[src/rtl/spi_pkg.sv]
// spi_pkg: shared FSM state encoding and parameter defaults for the SPI byte sequencer.
package spi_pkg;
    localparam int DEPTH_DEF = 8;
    localparam int TMO_DEF   = 1024;
    typedef enum logic [1:0] {
        IDLE      = 2'd0,
        LAUNCH    = 2'd1,
        WAIT_DONE = 2'd2,
        CAPTURE   = 2'd3
    } state_e;
endpackage

[src/rtl/spi_byte_fifo.sv]
// spi_byte_fifo: DEPTH-entry byte FIFO with extra-MSB wrap pointers, no fall-through.
//   clk, rst          clock, asynchronous active-high reset
//   wr_data, wr_en    push side; push is refused while full
//   full              no room for another byte
//   rd_data, rd_en    pop side; rd_data is the head, forced to 0 while empty
//   empty             no byte stored
module spi_byte_fifo
    import spi_pkg::*;
#(
    parameter int DEPTH = DEPTH_DEF
) (
    input  logic       clk,
    input  logic       rst,
    input  logic [7:0] wr_data,
    input  logic       wr_en,
    output logic       full,
    output logic [7:0] rd_data,
    input  logic       rd_en,
    output logic       empty
);
    localparam int AW = $clog2(DEPTH);
    logic [AW:0] wr_q, wr_d, rd_q, rd_d;
    logic [7:0]  mem_q [DEPTH];
    logic        push, pop;
    always_comb begin
        empty   = wr_q == rd_q;
        full    = (wr_q[AW] != rd_q[AW]) && (wr_q[AW-1:0] == rd_q[AW-1:0]);
        push    = wr_en && !full;
        pop     = rd_en && !empty;
        wr_d    = wr_q + (AW+1)'(push);
        rd_d    = rd_q + (AW+1)'(pop);
        rd_data = empty ? 8'h00 : mem_q[rd_q[AW-1:0]];
    end
    always_ff @(posedge clk or posedge rst) begin
        if (rst) begin
            wr_q <= '0;
            rd_q <= '0;
        end else begin
            wr_q <= wr_d;
            rd_q <= rd_d;
        end
    end
    always_ff @(posedge clk) begin
        if (push) mem_q[wr_q[AW-1:0]] <= wr_data;
    end
endmodule

[src/rtl/spi_byte_sequencer.sv]
// spi_byte_sequencer: feeds host bytes one at a time to an SPI master and buffers the replies.
//   clk, rst                    clock, asynchronous active-high reset
//   tx_data/tx_valid/tx_ready   host -> TX FIFO byte stream
//   rx_data/rx_valid/rx_ready   RX FIFO -> host byte stream
//   spi_data/spi_en             byte and transfer request to the SPI master
//   spi_busy/spi_rdata          master busy (unsynchronized) and received byte
//   active                      FSM not in IDLE
//   err_tmo/err_ovf/clr_err     sticky launch-timeout / RX-overflow flags and their clear
module spi_byte_sequencer
    import spi_pkg::*;
#(
    parameter int DEPTH = DEPTH_DEF,
    parameter int TMO   = TMO_DEF
) (
    input  logic       clk,
    input  logic       rst,
    input  logic [7:0] tx_data,
    input  logic       tx_valid,
    output logic       tx_ready,
    output logic [7:0] rx_data,
    output logic       rx_valid,
    input  logic       rx_ready,
    output logic [7:0] spi_data,
    output logic       spi_en,
    input  logic       spi_busy,
    input  logic [7:0] spi_rdata,
    output logic       active,
    output logic       err_tmo,
    output logic       err_ovf,
    input  logic       clr_err
);
    localparam int CW = $clog2(TMO) + 1;
    state_e        state_q, state_d;
    logic [CW-1:0] tmo_q, tmo_d;
    logic [7:0]    spi_data_q, spi_data_d, tx_head;
    logic          err_tmo_q, err_tmo_d, err_ovf_q, err_ovf_d;
    logic          busy_m_q, busy_s_q, rst_m_q, rst_s_q;
    logic          tx_full, tx_empty, tx_pop, rx_full, rx_empty, rx_push, tmo_set, ovf_set;

    spi_byte_fifo #(.DEPTH(DEPTH)) u_tx (
        .clk(clk), .rst(rst), .wr_data(tx_data), .wr_en(tx_valid), .full(tx_full),
        .rd_data(tx_head), .rd_en(tx_pop), .empty(tx_empty)
    );
    spi_byte_fifo #(.DEPTH(DEPTH)) u_rx (
        .clk(clk), .rst(rst), .wr_data(spi_rdata), .wr_en(rx_push), .full(rx_full),
        .rd_data(rx_data), .rd_en(rx_ready), .empty(rx_empty)
    );

    // rst_s_q keeps the FSM parked in IDLE for two clocks after rst is released.
    always_ff @(posedge clk or posedge rst) begin
        if (rst) begin
            busy_m_q <= 1'b0;
            busy_s_q <= 1'b0;
            rst_m_q  <= 1'b1;
            rst_s_q  <= 1'b1;
        end else begin
            busy_m_q <= spi_busy;
            busy_s_q <= busy_m_q;
            rst_m_q  <= 1'b0;
            rst_s_q  <= rst_m_q;
        end
    end

    always_comb begin
        state_d    = state_q;
        tmo_d      = tmo_q;
        spi_data_d = spi_data_q;
        tx_pop     = 1'b0;
        rx_push    = 1'b0;
        tmo_set    = 1'b0;
        ovf_set    = 1'b0;
        if (!rst_s_q) begin
            case (state_q)
                IDLE: if (!tx_empty && !busy_s_q) begin
                    state_d    = LAUNCH;
                    tx_pop     = 1'b1;
                    spi_data_d = tx_head;
                    tmo_d      = '0;
                end
                LAUNCH: if (busy_s_q) state_d = WAIT_DONE;
                    else if (tmo_q == CW'(TMO - 1)) begin
                        state_d = IDLE;
                        tmo_set = 1'b1;
                    end else tmo_d = tmo_q + 1'b1;
                WAIT_DONE: if (!busy_s_q) state_d = CAPTURE;
                CAPTURE: begin
                    state_d = IDLE;
                    rx_push = !rx_full;
                    ovf_set = rx_full;
                end
                default: state_d = IDLE;
            endcase
        end
        // A set event in the same cycle as clr_err wins.
        err_tmo_d = tmo_set || (err_tmo_q && !clr_err);
        err_ovf_d = ovf_set || (err_ovf_q && !clr_err);
    end

    always_ff @(posedge clk or posedge rst) begin
        if (rst) begin
            state_q    <= IDLE;
            tmo_q      <= '0;
            spi_data_q <= 8'h00;
            err_tmo_q  <= 1'b0;
            err_ovf_q  <= 1'b0;
        end else begin
            state_q    <= state_d;
            tmo_q      <= tmo_d;
            spi_data_q <= spi_data_d;
            err_tmo_q  <= err_tmo_d;
            err_ovf_q  <= err_ovf_d;
        end
    end

    assign tx_ready = !tx_full;
    assign rx_valid = !rx_empty;
    assign spi_data = spi_data_q;
    assign spi_en   = state_q == LAUNCH;
    assign active   = state_q != IDLE;
    assign err_tmo  = err_tmo_q;
    assign err_ovf  = err_ovf_q;
endmodule

[config.mk]
export PLATFORM = asap7
export DESIGN_NAME = spi_byte_sequencer
export DESIGN_NICKNAME = d
export VERILOG_FILES = /design/src/rtl/spi_pkg.sv /design/src/rtl/spi_byte_fifo.sv /design/src/rtl/spi_byte_sequencer.sv
export SDC_FILE = /design/constraint.sdc
export NUM_CORES = 1
export LEC_CHECK = 0
export ABC_CLOCK_PERIOD_IN_PS = 375
export CAP_MARGIN = 20
export CORE_MARGIN = 0.5
export CORE_UTILIZATION = 25
export CORNER = BC
export CTS_CLUSTER_SIZE = 16
export DETAILED_ROUTE_END_ITERATION = 7
export DONT_BUFFER_PORTS = 1
export PLACE_DENSITY = 0.53
export REMOVE_ABC_BUFFERS = 1
export SLEW_MARGIN = 20
export SYNTH_ARGS = -nofsm -noshare
export SYNTH_HDL_FRONTEND = slang
export SYNTH_SLANG_ARGS = --single-unit
[constraint.sdc]
# times in ps, capacitances in fF
create_clock -name clk -period 375 [get_ports clk]
set_clock_uncertainty 20 [all_clocks]
set_input_delay 56.25 -clock clk [delete_from_list [all_inputs] [get_ports clk]]
set_output_delay 56.25 -clock clk [all_outputs]
set_load 1 [all_outputs]
[Yosys cells after proc, flatten, opt, wreduce, memory -nomap -nowiden]
Memories as Yosys holds them, arrays and structs flattened. A register that Yosys moved wholly into a read port is not among the register bits.
Index checks and enable logic that the tools add are counted.
Word-level totals
  bits in latches: 0
  logic and storage cells: 83
  memories: 2
  input bits: 22
  bits in writable memories: 128
  output and inout bits: 22
  ROM bits: 0
  register bits after elaboration: 35
Cells by class
  div/mod/pow operators: 0
  multipliers: 0
  order comparisons: 0
  equal/unequal tests: 15
  shift operators: 0
  mux-type cells: 25
  bitwise gates (word level): 1
  reduce and logical (&&, ||, !) cells: 23
  add/sub/neg operators: 5
Memory list
  u_rx.mem_q: depth 8, width 8, read ports 1, clocked after Yosys merged registers in 0, wr ports 1, RTL line spi_byte_fifo.sv:23  | logic [7:0] mem_q [DEPTH];
  u_tx.mem_q: depth 8, width 8, read ports 1, clocked after Yosys merged registers in 1, wr ports 1, RTL line spi_byte_fifo.sv:23
Operator list (number)
  11-bit 2-to-1 mux: 3
  11-bit case mux with 2 select lines: 1
  4-bit by 1-bit adder with 4-bit output: 4
  1-bit 2-to-1 mux: 15
  11-bit by 1-bit adder with 11-bit output (second input constant): 1
  11-bit by 10-bit equality test with 1-bit output (second input constant): 1
  1-bit logical AND: 9
  4-bit equality test: 2
  2-bit 2-to-1 mux: 4
  8-bit 2-to-1 mux: 1
  2-bit != test (second input constant): 4
  2-bit case mux with 4 select lines: 1
  3-bit equality test: 2
  1-bit zero test: 6
  5-bit AND reduction: 1
  2-bit equality test (second input constant): 2
  4-bit AND reduction: 1
  2-bit nonzero test: 2
  3-bit by 1-bit != test with 1-bit output (second input constant): 1
  3-bit AND reduction: 1
  2-bit by 1-bit equality test with 1-bit output (second input constant): 1
  2-bit zero test: 1
  1-bit logical OR: 2
  1-bit != test: 2
  1-bit NOT: 1

[Longest topological paths before layout]
Gate-level depths: netlist of run 1.
  word-level depth: 8
  depth in mapped cells: 9
  mapped depth without buffers: 5

[By module]
From an unflattened synthesis of run 1, not the netlist that was laid out.
Second synthesis, totals
  cell total of the unflattened synthesis: 1030
  area, all modules: 129.310 µm²
Modules (own cells, without submodules)
  spi_byte_fifo: sequential area each 21.695 µm², cells an instance 441, instances 2, area an instance 54.208 µm²
  spi_byte_sequencer: sequential area each 10.235 µm², cells an instance 148, instances 1, area an instance 20.893 µm²

[Worst setup path after synthesis of run 1]
No wires, ideal clock.
  path type: register -> output
  start point: register u_rx.rd_q[0]
  end point: output port rx_data[4]
  path buffers: 2
  arrival time: 174.2 ps
  cell stages (with the launch flop): 7
  setup slack: 124.6 ps
  required time: 298.8 ps
  cells stage by stage: DFFASRHQNx1 BUFx2 BUFx2 NAND2x1 OA211x2 OR3x1 AND3x1
On the way
  longest elaborated chain between the ends: 2
  elaborated cells on any way between the ends: 3
  those cells by class: eq/ne: 1; mux: 1; memory: 1
RTL lines
  start: declaration: RTL line spi_byte_fifo.sv:22  | logic [AW:0] wr_q, wr_d, rd_q, rd_d;
  start signal: assignment: RTL line spi_byte_fifo.sv:40  | rd_q <= rd_d;
  memory 8 x 8 bit or 4-bit equality test (tied branches)
  8-bit 2-to-1 mux (*): RTL line spi_byte_fifo.sv:32  | rd_data = empty ? 8'h00 : mem_q[rd_q[AW-1:0]];
  end: declaration: RTL line spi_byte_sequencer.sv:20  | output logic [7:0] rx_data,
Mark *: on every way between the ends. The rest lies on a longest branch, timed or not.

[Final worst setup path of run 1]
  start point: register u_rx.rd_q[1]
  end point: output port rx_data[2]
Same word-level chain as after synthesis.

==> metrics.txt, run 1 <==
outcome=finished, final reports clean; Max-Cap Viols=0; drt pass-1 iters=4; Wirelength per Cell=2.01 um; post_cts resized=0; clk buf depth=2; Hold Crit Start=spi_rdata[6]; Core Rows=81; normalized max-slew margin=0.436; vias per inst=approximately 6.7; Post-CTS Repair Setup Buffers=0; cell accounting for the most synthesized area=DFFHQNx1; flop and latch count out of synthesis=roughly 170; Clock Sink Count=approximately 170; sequential element share of the synthesized area=0.437; Yosys top cell area share=0.304; reg2reg path depth=6; I/O pin total=44; TritonCTS clock tree=done; Detailed Route WL=~2300 um; Core Util, Final=0.279; Leakage Power=78.5 nW; average size of a mapped cell=approximately 0.13 um2; hold-critical path depth=2; # port buffers=0; worst-skew pair later-pin latency=61 ps; mapped cell area=roughly 120 um2; reg2reg start=u_tx.wr_q[1]; H-tree levels=4; Post-route DRC=0; arrival time worst endpoint=~280 ps; vias in the first global route=6760; worst hold path type=input port to register; crit path from=u_rx.rd_q[1]; r2r setup slk=a little over 80 ps; Hold EP=u_rx.mem_q[2][6]; crit path max fanout=21; setup repair after global routing missed its margin=false; fmax=2.79 GHz; total CTS buffers=17; Die Height=23.2 um; final number of setup-violating endpoints=0; nets=983; Routed Antenna Nets=0; fin. max-slew vios=0; GRT Total Usage=0.0526; Die W=23.2 um; Initial DRC Count=227; Period minus WS final=358 ps; period utilisation layout=0.955; reg2reg end=u_tx.mem_q[3][6]; Yosys warnings=1; power per cell area=about 29000 mW/mm2; Slew @ Worst Pin=180 ps; pin count of the biggest net entering global routing=68; count leader, synth=DFFHQNx1; core area=483 um2; die area=536 um2; Worst-path clk slew=11 ps; first-pass GRT wire length=3550 um; ant diodes=0; hold_buf cts=50; fraction of registers with async set/reset=0.251; crit path capture type=output port; Post-synth top flop=DFFHQNx1; Via Count=7634; Area growth syn-to-layout=9.63%; Power Total=3.93 mW; cell count after synthesis=about 920; Req. time, crit path=299 ps; Starting Density=0.254; Final Hold Viols=0; synth top area cells=DFFHQNx1 30%, DFFASRHQNx1 13%, NAND2x1 8.8%; kind of critical path=register to output port; fraction of layout cells with a size suffix above 1=0.261; Startpoint Class=register; Max VDD drop=11000 uV; Root Buffer=BUFx8; Placer Congestion=0.507; Netlist cell types=36; synth cell count leaders=128 x DFFHQNx1, 124 x NAND2x1, 102 x INVx1; grt total ovfl=0; post-DP HPWL=1470 um
## final cells by class
cell class                 instances  area [um2]
sequential                       171        53.6
multi-input combinational        567        57.3
fill                            2133         348
tie                               44        1.92
clock inverter                     5       0.394
tap                              162        4.72
clock buffer                      27        7.81
timing repair buffer              58        4.34
inverter                         102        4.46
## through the flow
stage	setup slack (ps)	TNS [ps]	std cells	hold slack, ps	area (um2)
2_1_floorplan	-35.1	-2712	884	10.8	117
3_3_place_gp	79.2	0	1054	11.3	123
3_5_place_dp	78.4	0	1054	11.4	123
4_1_cts	13.4	0	1136	0.233	135
5_1_grt	5.71	0	1136	0.489	135
6_report	17.1	0	1136	1.62	135
## sequential cells by signal (all words and copies together), names as in the netlist, 2 cells and up
| register | cells |
|---|---|
| u_rx.rd_q | 4 |
| u_rx.wr_q | 4 |
| tmo_q | 11 |
| u_tx.wr_q | 4 |
| u_rx.mem_q | 64 |
| u_tx.mem_q | 64 |
| u_tx.rd_q | 4 |
| spi_data | 8 |
| state_q | 2 |
## routing by layer
metal / vias to the layer above / track usage / routed length (um)
M2: 4285 / 0.134 / 1070
M3: 256 / 0.0975 / 1050
M5: 0 / 0.0104 / 35
M6: 0 / 0 / 0
M7: - / 0 / 0
M4: 24 / 0.0163 / 126
M1: 3069 / - / -
## cells by family (layout without fill, tap and decap cells)
family,after synthesis,count (layout),synth area share
compound gates,234,234,0.198
xor+xnor,29,29,0.0382
buf+inv,181,192,0.0957
flops,171,171,0.437
other cells,2,44,0.000712
simple gates,304,304,0.231
## worst max path at each step
stage	endpoint	cells after the start
CTS	rx_data[2]	4
floorplan	u_tx.wr_q[3]	4
global placement	rx_data[2]	4
detailed placement	rx_data[2]	4
finish	rx_data[2]	4
global route	rx_data[2]	4
## power breakdown
group	switching, mW	leakage (nW)	internal (mW)	total (mW)
clock network	0.303	8.09	0.603	0.906
logic	0.682	45.5	0.866	1.55
registers	0.277	24.9	1.20	1.47
## cell usage in the layout, fill, tap and decap left out, types with 16 or more instances in the layout
| cell | instances |
|---|---|
| DFFASRHQNx1 | 43 |
| BUFx16f | 16 |
| OA211x2 | 64 |
| AND3x1 | 24 |
| XNOR2x2 | 18 |
| OR3x1 | 41 |
| NOR2x1 | 77 |
| TIEHIx1 | 43 |
| OA21x2 | 45 |
| INVx1 | 102 |
| NAND2x1 | 124 |
| OAI21x1 | 22 |
| BUFx2 | 50 |
| AO21x1 | 79 |
| DFFHQNx1 | 128 |
## worst max-delay path, stage by stage, from the launching register on
cell	delay (ps)
DFFASRHQNx1	82
INVx1	53
OA211x2	47
OR3x1	21
AND3x1	14
(Power assumes the default switching activity.)
==> run 2, diff against run 1 <==
- CTS_CLUSTER_DIAMETER: default -> 50
- SETUP_SLACK_MARGIN: default -> 40.0
- SKIP_CTS_REPAIR_TIMING: default -> 1
==> metrics.txt, run 2 (synthesis results as in run 1) <==
normalized max-slew margin=0.436 (about the same); drt pass-1 iters=4 (unchanged); vias in the first global route=6524 (-3.5%); vias per inst=6.73 (+0.18%); nets=978 (-0.51%); I/O pin total=44 (unchanged); grt total ovfl=0 (unchanged); first-pass GRT wire length=3490 um (-1.7%); power per cell area=29200 mW/mm2 (+0.18%); fmax=3.10 GHz (+11%); crit path capture type=output port; Hold Crit Start=spi_rdata[7]; fraction of layout cells with a size suffix above 1=0.258 (-0.00278); sequential cell area=53.6 um2 (unchanged); crit path from=u_rx.rd_q[0]; clk buf depth=2 (unchanged); fin. max-slew vios=0 (unchanged); Clock Sink Count=171 (unchanged); Area growth syn-to-layout=9.38%; final number of setup-violating endpoints=0 (unchanged); Starting Density=0.254 (unchanged); setup repair after global routing missed its margin=false; Worst-path clk slew=11 ps (about the same); Req. time, crit path=299 ps (about the same); TritonCTS clock tree=done; Initial DRC Count=237 (+4.4%); post-DP HPWL=1470 um (unchanged); total CTS buffers=17 (unchanged); pin count of the biggest net entering global routing=68 (unchanged); H-tree levels=4 (unchanged); arrival time worst endpoint=246 ps (-36 ps); ant diodes=0 (unchanged); number of fill cells in the layout=2126 (-0.33%); Die W=23.2 um (unchanged); core area=483 um2 (unchanged); Die Height=23.2 um (unchanged); Slew @ Worst Pin=180 ps (-0.0930 ps); Power Total=3.93 mW (about the same); Detailed Route WL=2290 um (about the same); Leakage Power=78.3 nW (-0.26%); reg2reg start=u_tx.wr_q[1]; Core Util, Final=0.278 (-0.000633); Period minus WS final=322 ps (-35.6 ps); worst hold path type=input port to register; multi-input logic area=57.3 um2 (unchanged); Core Rows=81 (unchanged); die area=536 um2 (unchanged); WHS=0.646 ps (-0.979 ps); # port buffers=0 (unchanged); kind of critical path=register to output port; Post-route DRC=0 (unchanged); crit path max fanout=18 (-14%); Startpoint Class=register; most frequent cells in the layout=128 x DFFHQNx1, 124 x NAND2x1, 101 x INVx1; commonest non-fill, non-tap cell in the layout=DFFHQNx1; Max-Cap Viols=0 (unchanged); Routed Antenna Nets=0 (unchanged); outcome=finished, final reports clean; GRT Total Usage=0.0519 (-0.000720); Via Count=7614 (-0.26%); Max VDD drop=11600 uV (+6.2%); worst-skew pair later-pin latency=61 ps (about the same); Placer Congestion=0.507 (unchanged); period utilisation layout=0.860 (-0.0948); Final Hold Viols=0 (unchanged); Wirelength per Cell=2.02 um (+0.49%); Root Buffer=BUFx8
run 2: cell types whose count changed in the layout (fill, tap and decap cells not counted):
cell	before	now
BUFx2	50	44
BUFx4f	1	2
INVx1	102	101
INVx2	0	1
run 2: metrics by stage:
| step | TNS [ps] | setup WS (ps) | instance area (um2) | std cells |
|---|---|---|---|---|
| 2_1_floorplan | -2712 | -35.1 | 117 | 884 |
| 3_3_place_gp | 0 | 79.2 | 123 | 1054 |
| 3_5_place_dp | 0 | 78.4 | 123 | 1054 |
| 4_1_cts | 0 | 13.4 | 131 | 1086 |
| 5_1_grt | 0 | 42.4 | 134 | 1131 |
| 6_report | 0 | 52.6 | 134 | 1131 |
run 2: layer usage:
| layer | routed length [um] | GRT usage | up-vias |
|---|---|---|---|
| M1 | - | - | 3059 |
| M3 | 1060 | 0.0954 | 265 |
| M6 | 0 | 0 | 0 |
| M4 | 128 | 0.0195 | 22 |
| M2 | 1060 | 0.130 | 4268 |
| M7 | 0 | 0 | - |
| M5 | 35 | 0.0107 | 0 |
run 2: where the power goes:
part	switching [mW]	internal, mW
clock	0.302	0.603
combinational	0.686	0.864
sequential	0.273	1.20
run 2: area by class of cell:
type,count,area share
Multi-Input combinational cell,567,0.427
Sequential cell,171,0.399
Clock buffer,27,0.0582
Tap cell,162,0.0352
Inverter,102,0.0333
Timing Repair Buffer,53,0.0300
Tie cell,44,0.0143
Clock inverter,5,0.00293
run 2: final timing paths:
kind	end	slack [ps]	cells after the start
setup / recovery	rx_data[2]	53	4
hold / removal	u_rx.mem_q[3][7]	0.6	2
setup reg to reg	u_tx.mem_q[3][6]	82	6
hold reg to reg	busy_s_q	11	1
max in group asynchronous	u_rx.wr_q[3]	246	2
min in group asynchronous	tmo_q[8]	8	1
run 2: critical path: stages (launching register included):
cell,delay [ps]
DFFASRHQNx1,46
BUFx3,29
XOR2x2,29
OR4x1,51
AND3x1,23
==> run 3, diff against run 2 <==
==> constraint.sdc (replaced) <==
# times in ps, capacitances in fF
create_clock -name clk -period 375 [get_ports clk]
set_clock_uncertainty 20 [all_clocks]
set_input_delay 75 -clock clk [delete_from_list [all_inputs] [get_ports clk]]
set_output_delay 75 -clock clk [all_outputs]
set_load 1 [all_outputs]
==> metrics.txt, run 3 (synthesis results as in run 1) <==
ant diodes=0 (unchanged); grt total ovfl=0 (unchanged); most frequent cells in the layout=128 x DFFHQNx1, 124 x NAND2x1, 101 x INVx1; period utilisation layout=0.870 (+0.0104); total CTS buffers=17 (unchanged); worst hold path type=input port to register; Worst-path clk slew=11 ps (about the same); Slew @ Worst Pin=202 ps (+22.0 ps); GRT Total Usage=0.0516 (-0.000265); vias per inst=6.83 (+1.5%); Placer Congestion=0.512 (+1.0%); number of fill cells in the layout=2114 (-0.56%); Power Total=3.84 mW (-2.1%); WHS=5.01 ps (+4.36 ps); Max VDD drop=14700 uV (+26%); Die Height=23.2 um (unchanged); arrival time worst endpoint=231 ps (-15 ps); drt pass-1 iters=4 (unchanged); core area=483 um2 (unchanged); crit path max fanout=11 (-7); post-DP HPWL=1460 um (-0.58%); pre-CTS setup slack=85.0 ps (+6.56 ps); Die W=23.2 um (unchanged); power per cell area=29100 mW/mm2 (-0.56%); clk buf depth=2 (unchanged); nets=956 (-2.2%); Post-route DRC=0 (unchanged); commonest non-fill, non-tap cell in the layout=DFFHQNx1; die area=536 um2 (unchanged); final number of setup-violating endpoints=0 (unchanged); Root Buffer=BUFx8; pin count of the biggest net entering global routing=68 (unchanged); Detailed Route WL=2270 um (-0.96%); Routed Antenna Nets=0 (unchanged); Placed Area=123 um2 (about the same); Startpoint Class=register; vias in the first global route=6521 (-0.046%); TritonCTS clock tree=done; fraction of layout cells with a size suffix above 1=0.242 (-0.0162); fmax=3.06 GHz (-1.2%); Final Hold Viols=0 (unchanged); Clock Sink Count=171 (unchanged); final setup margin=48.7 ps (-3.90 ps); Wirelength per Cell=2.04 um (+1.0%); Period minus WS final=326 ps (+3.90 ps); Leakage Power=76.7 nW (-2.0%); Initial DRC Count=152 (-36%); outcome=finished, final reports clean; crit path capture type=output port; fin. max-slew vios=0 (unchanged); kind of critical path=register to output port; worst-skew pair later-pin latency=63 ps (+2 ps); Final Instance Area=132 um2 (-1.6%); Core Rows=81 (unchanged); setup repair after global routing missed its margin=false; Req. time, crit path=280 ps (-19 ps); first-pass GRT wire length=3500 um (about the same); Starting Density=0.254 (unchanged); I/O pin total=44 (unchanged); Area growth syn-to-layout=7.66%; # port buffers=0 (unchanged); normalized max-slew margin=0.367 (-0.0688); Max-Cap Viols=0 (unchanged); setup_tns=0 ps (unchanged); H-tree levels=4 (unchanged); Via Count=7580 (-0.45%)
## run 3: changes by cell type in the layout (fill, tap and decap cells not counted), moves of 2 or more
cell / change
BUFx2: -22
BUFx4f: +5
BUFx12: -2
BUFx6f: +2
BUFx8: -2
INVx4: -2
## run 3: per-layer routing
layer / global-route usage / wire length (um) / vias to the layer above
M2: 0.125 / 1020 / 4283
M6: 0 / 0 / 0
M5: 0.0124 / 35 / 0
M7: 0 / 0 / -
M3: 0.0984 / 1060 / 252
M4: 0.0176 / 146 / 29
M1: - / - / 3016
## run 3: worst max-delay path: stages (launching register included)
cell         delay, ps
DFFASRHQNx1         69
XOR2x2              31
OR4x2               47
AND3x1              20
## run 3: cell type report
cell class | instances | area [um2] | area share
Inverter | 102 | 4.48 | 0.0339
Clock buffer | 30 | 7.39 | 0.0559
Sequential cell | 171 | 53.6 | 0.406
Timing Repair Buffer | 31 | 2.57 | 0.0194
Multi-Input combinational cell | 567 | 57.3 | 0.434
Tap cell | 162 | 4.72 | 0.0357
Clock inverter | 2 | 0.146 | 0.00110
Tie cell | 44 | 1.92 | 0.0146
## run 3: final timing paths
check,slack [ps],from,depth (start not counted),endpoint
max,49,u_rx.wr_q[0],3,rx_data[2]
min,5,clr_err,2,err_ovf
max reg2reg,80,u_tx.wr_q[2],4,u_tx.wr_q[3]
min reg2reg,11,rst_m_q,1,rst_s_q
max in group asynchronous,237,rst,2,u_tx.wr_q[3]
min in group asynchronous,19,rst,1,state_q[1]
## run 3: through the flow
stage | instances | util
2_1_floorplan | 884 | -
3_3_place_gp | 1054 | 0.254
3_5_place_dp | 1054 | 0.254
4_1_cts | 1086 | 0.270
5_1_grt | 1109 | 0.274
6_report | 1109 | 0.274
## run 3: report_power, final
| part | switching (mW) | internal (mW) |
|---|---|---|
| Clock | 0.290 | 0.548 |
| Sequential | 0.270 | 1.20 |
| Combinational | 0.682 | 0.856 |
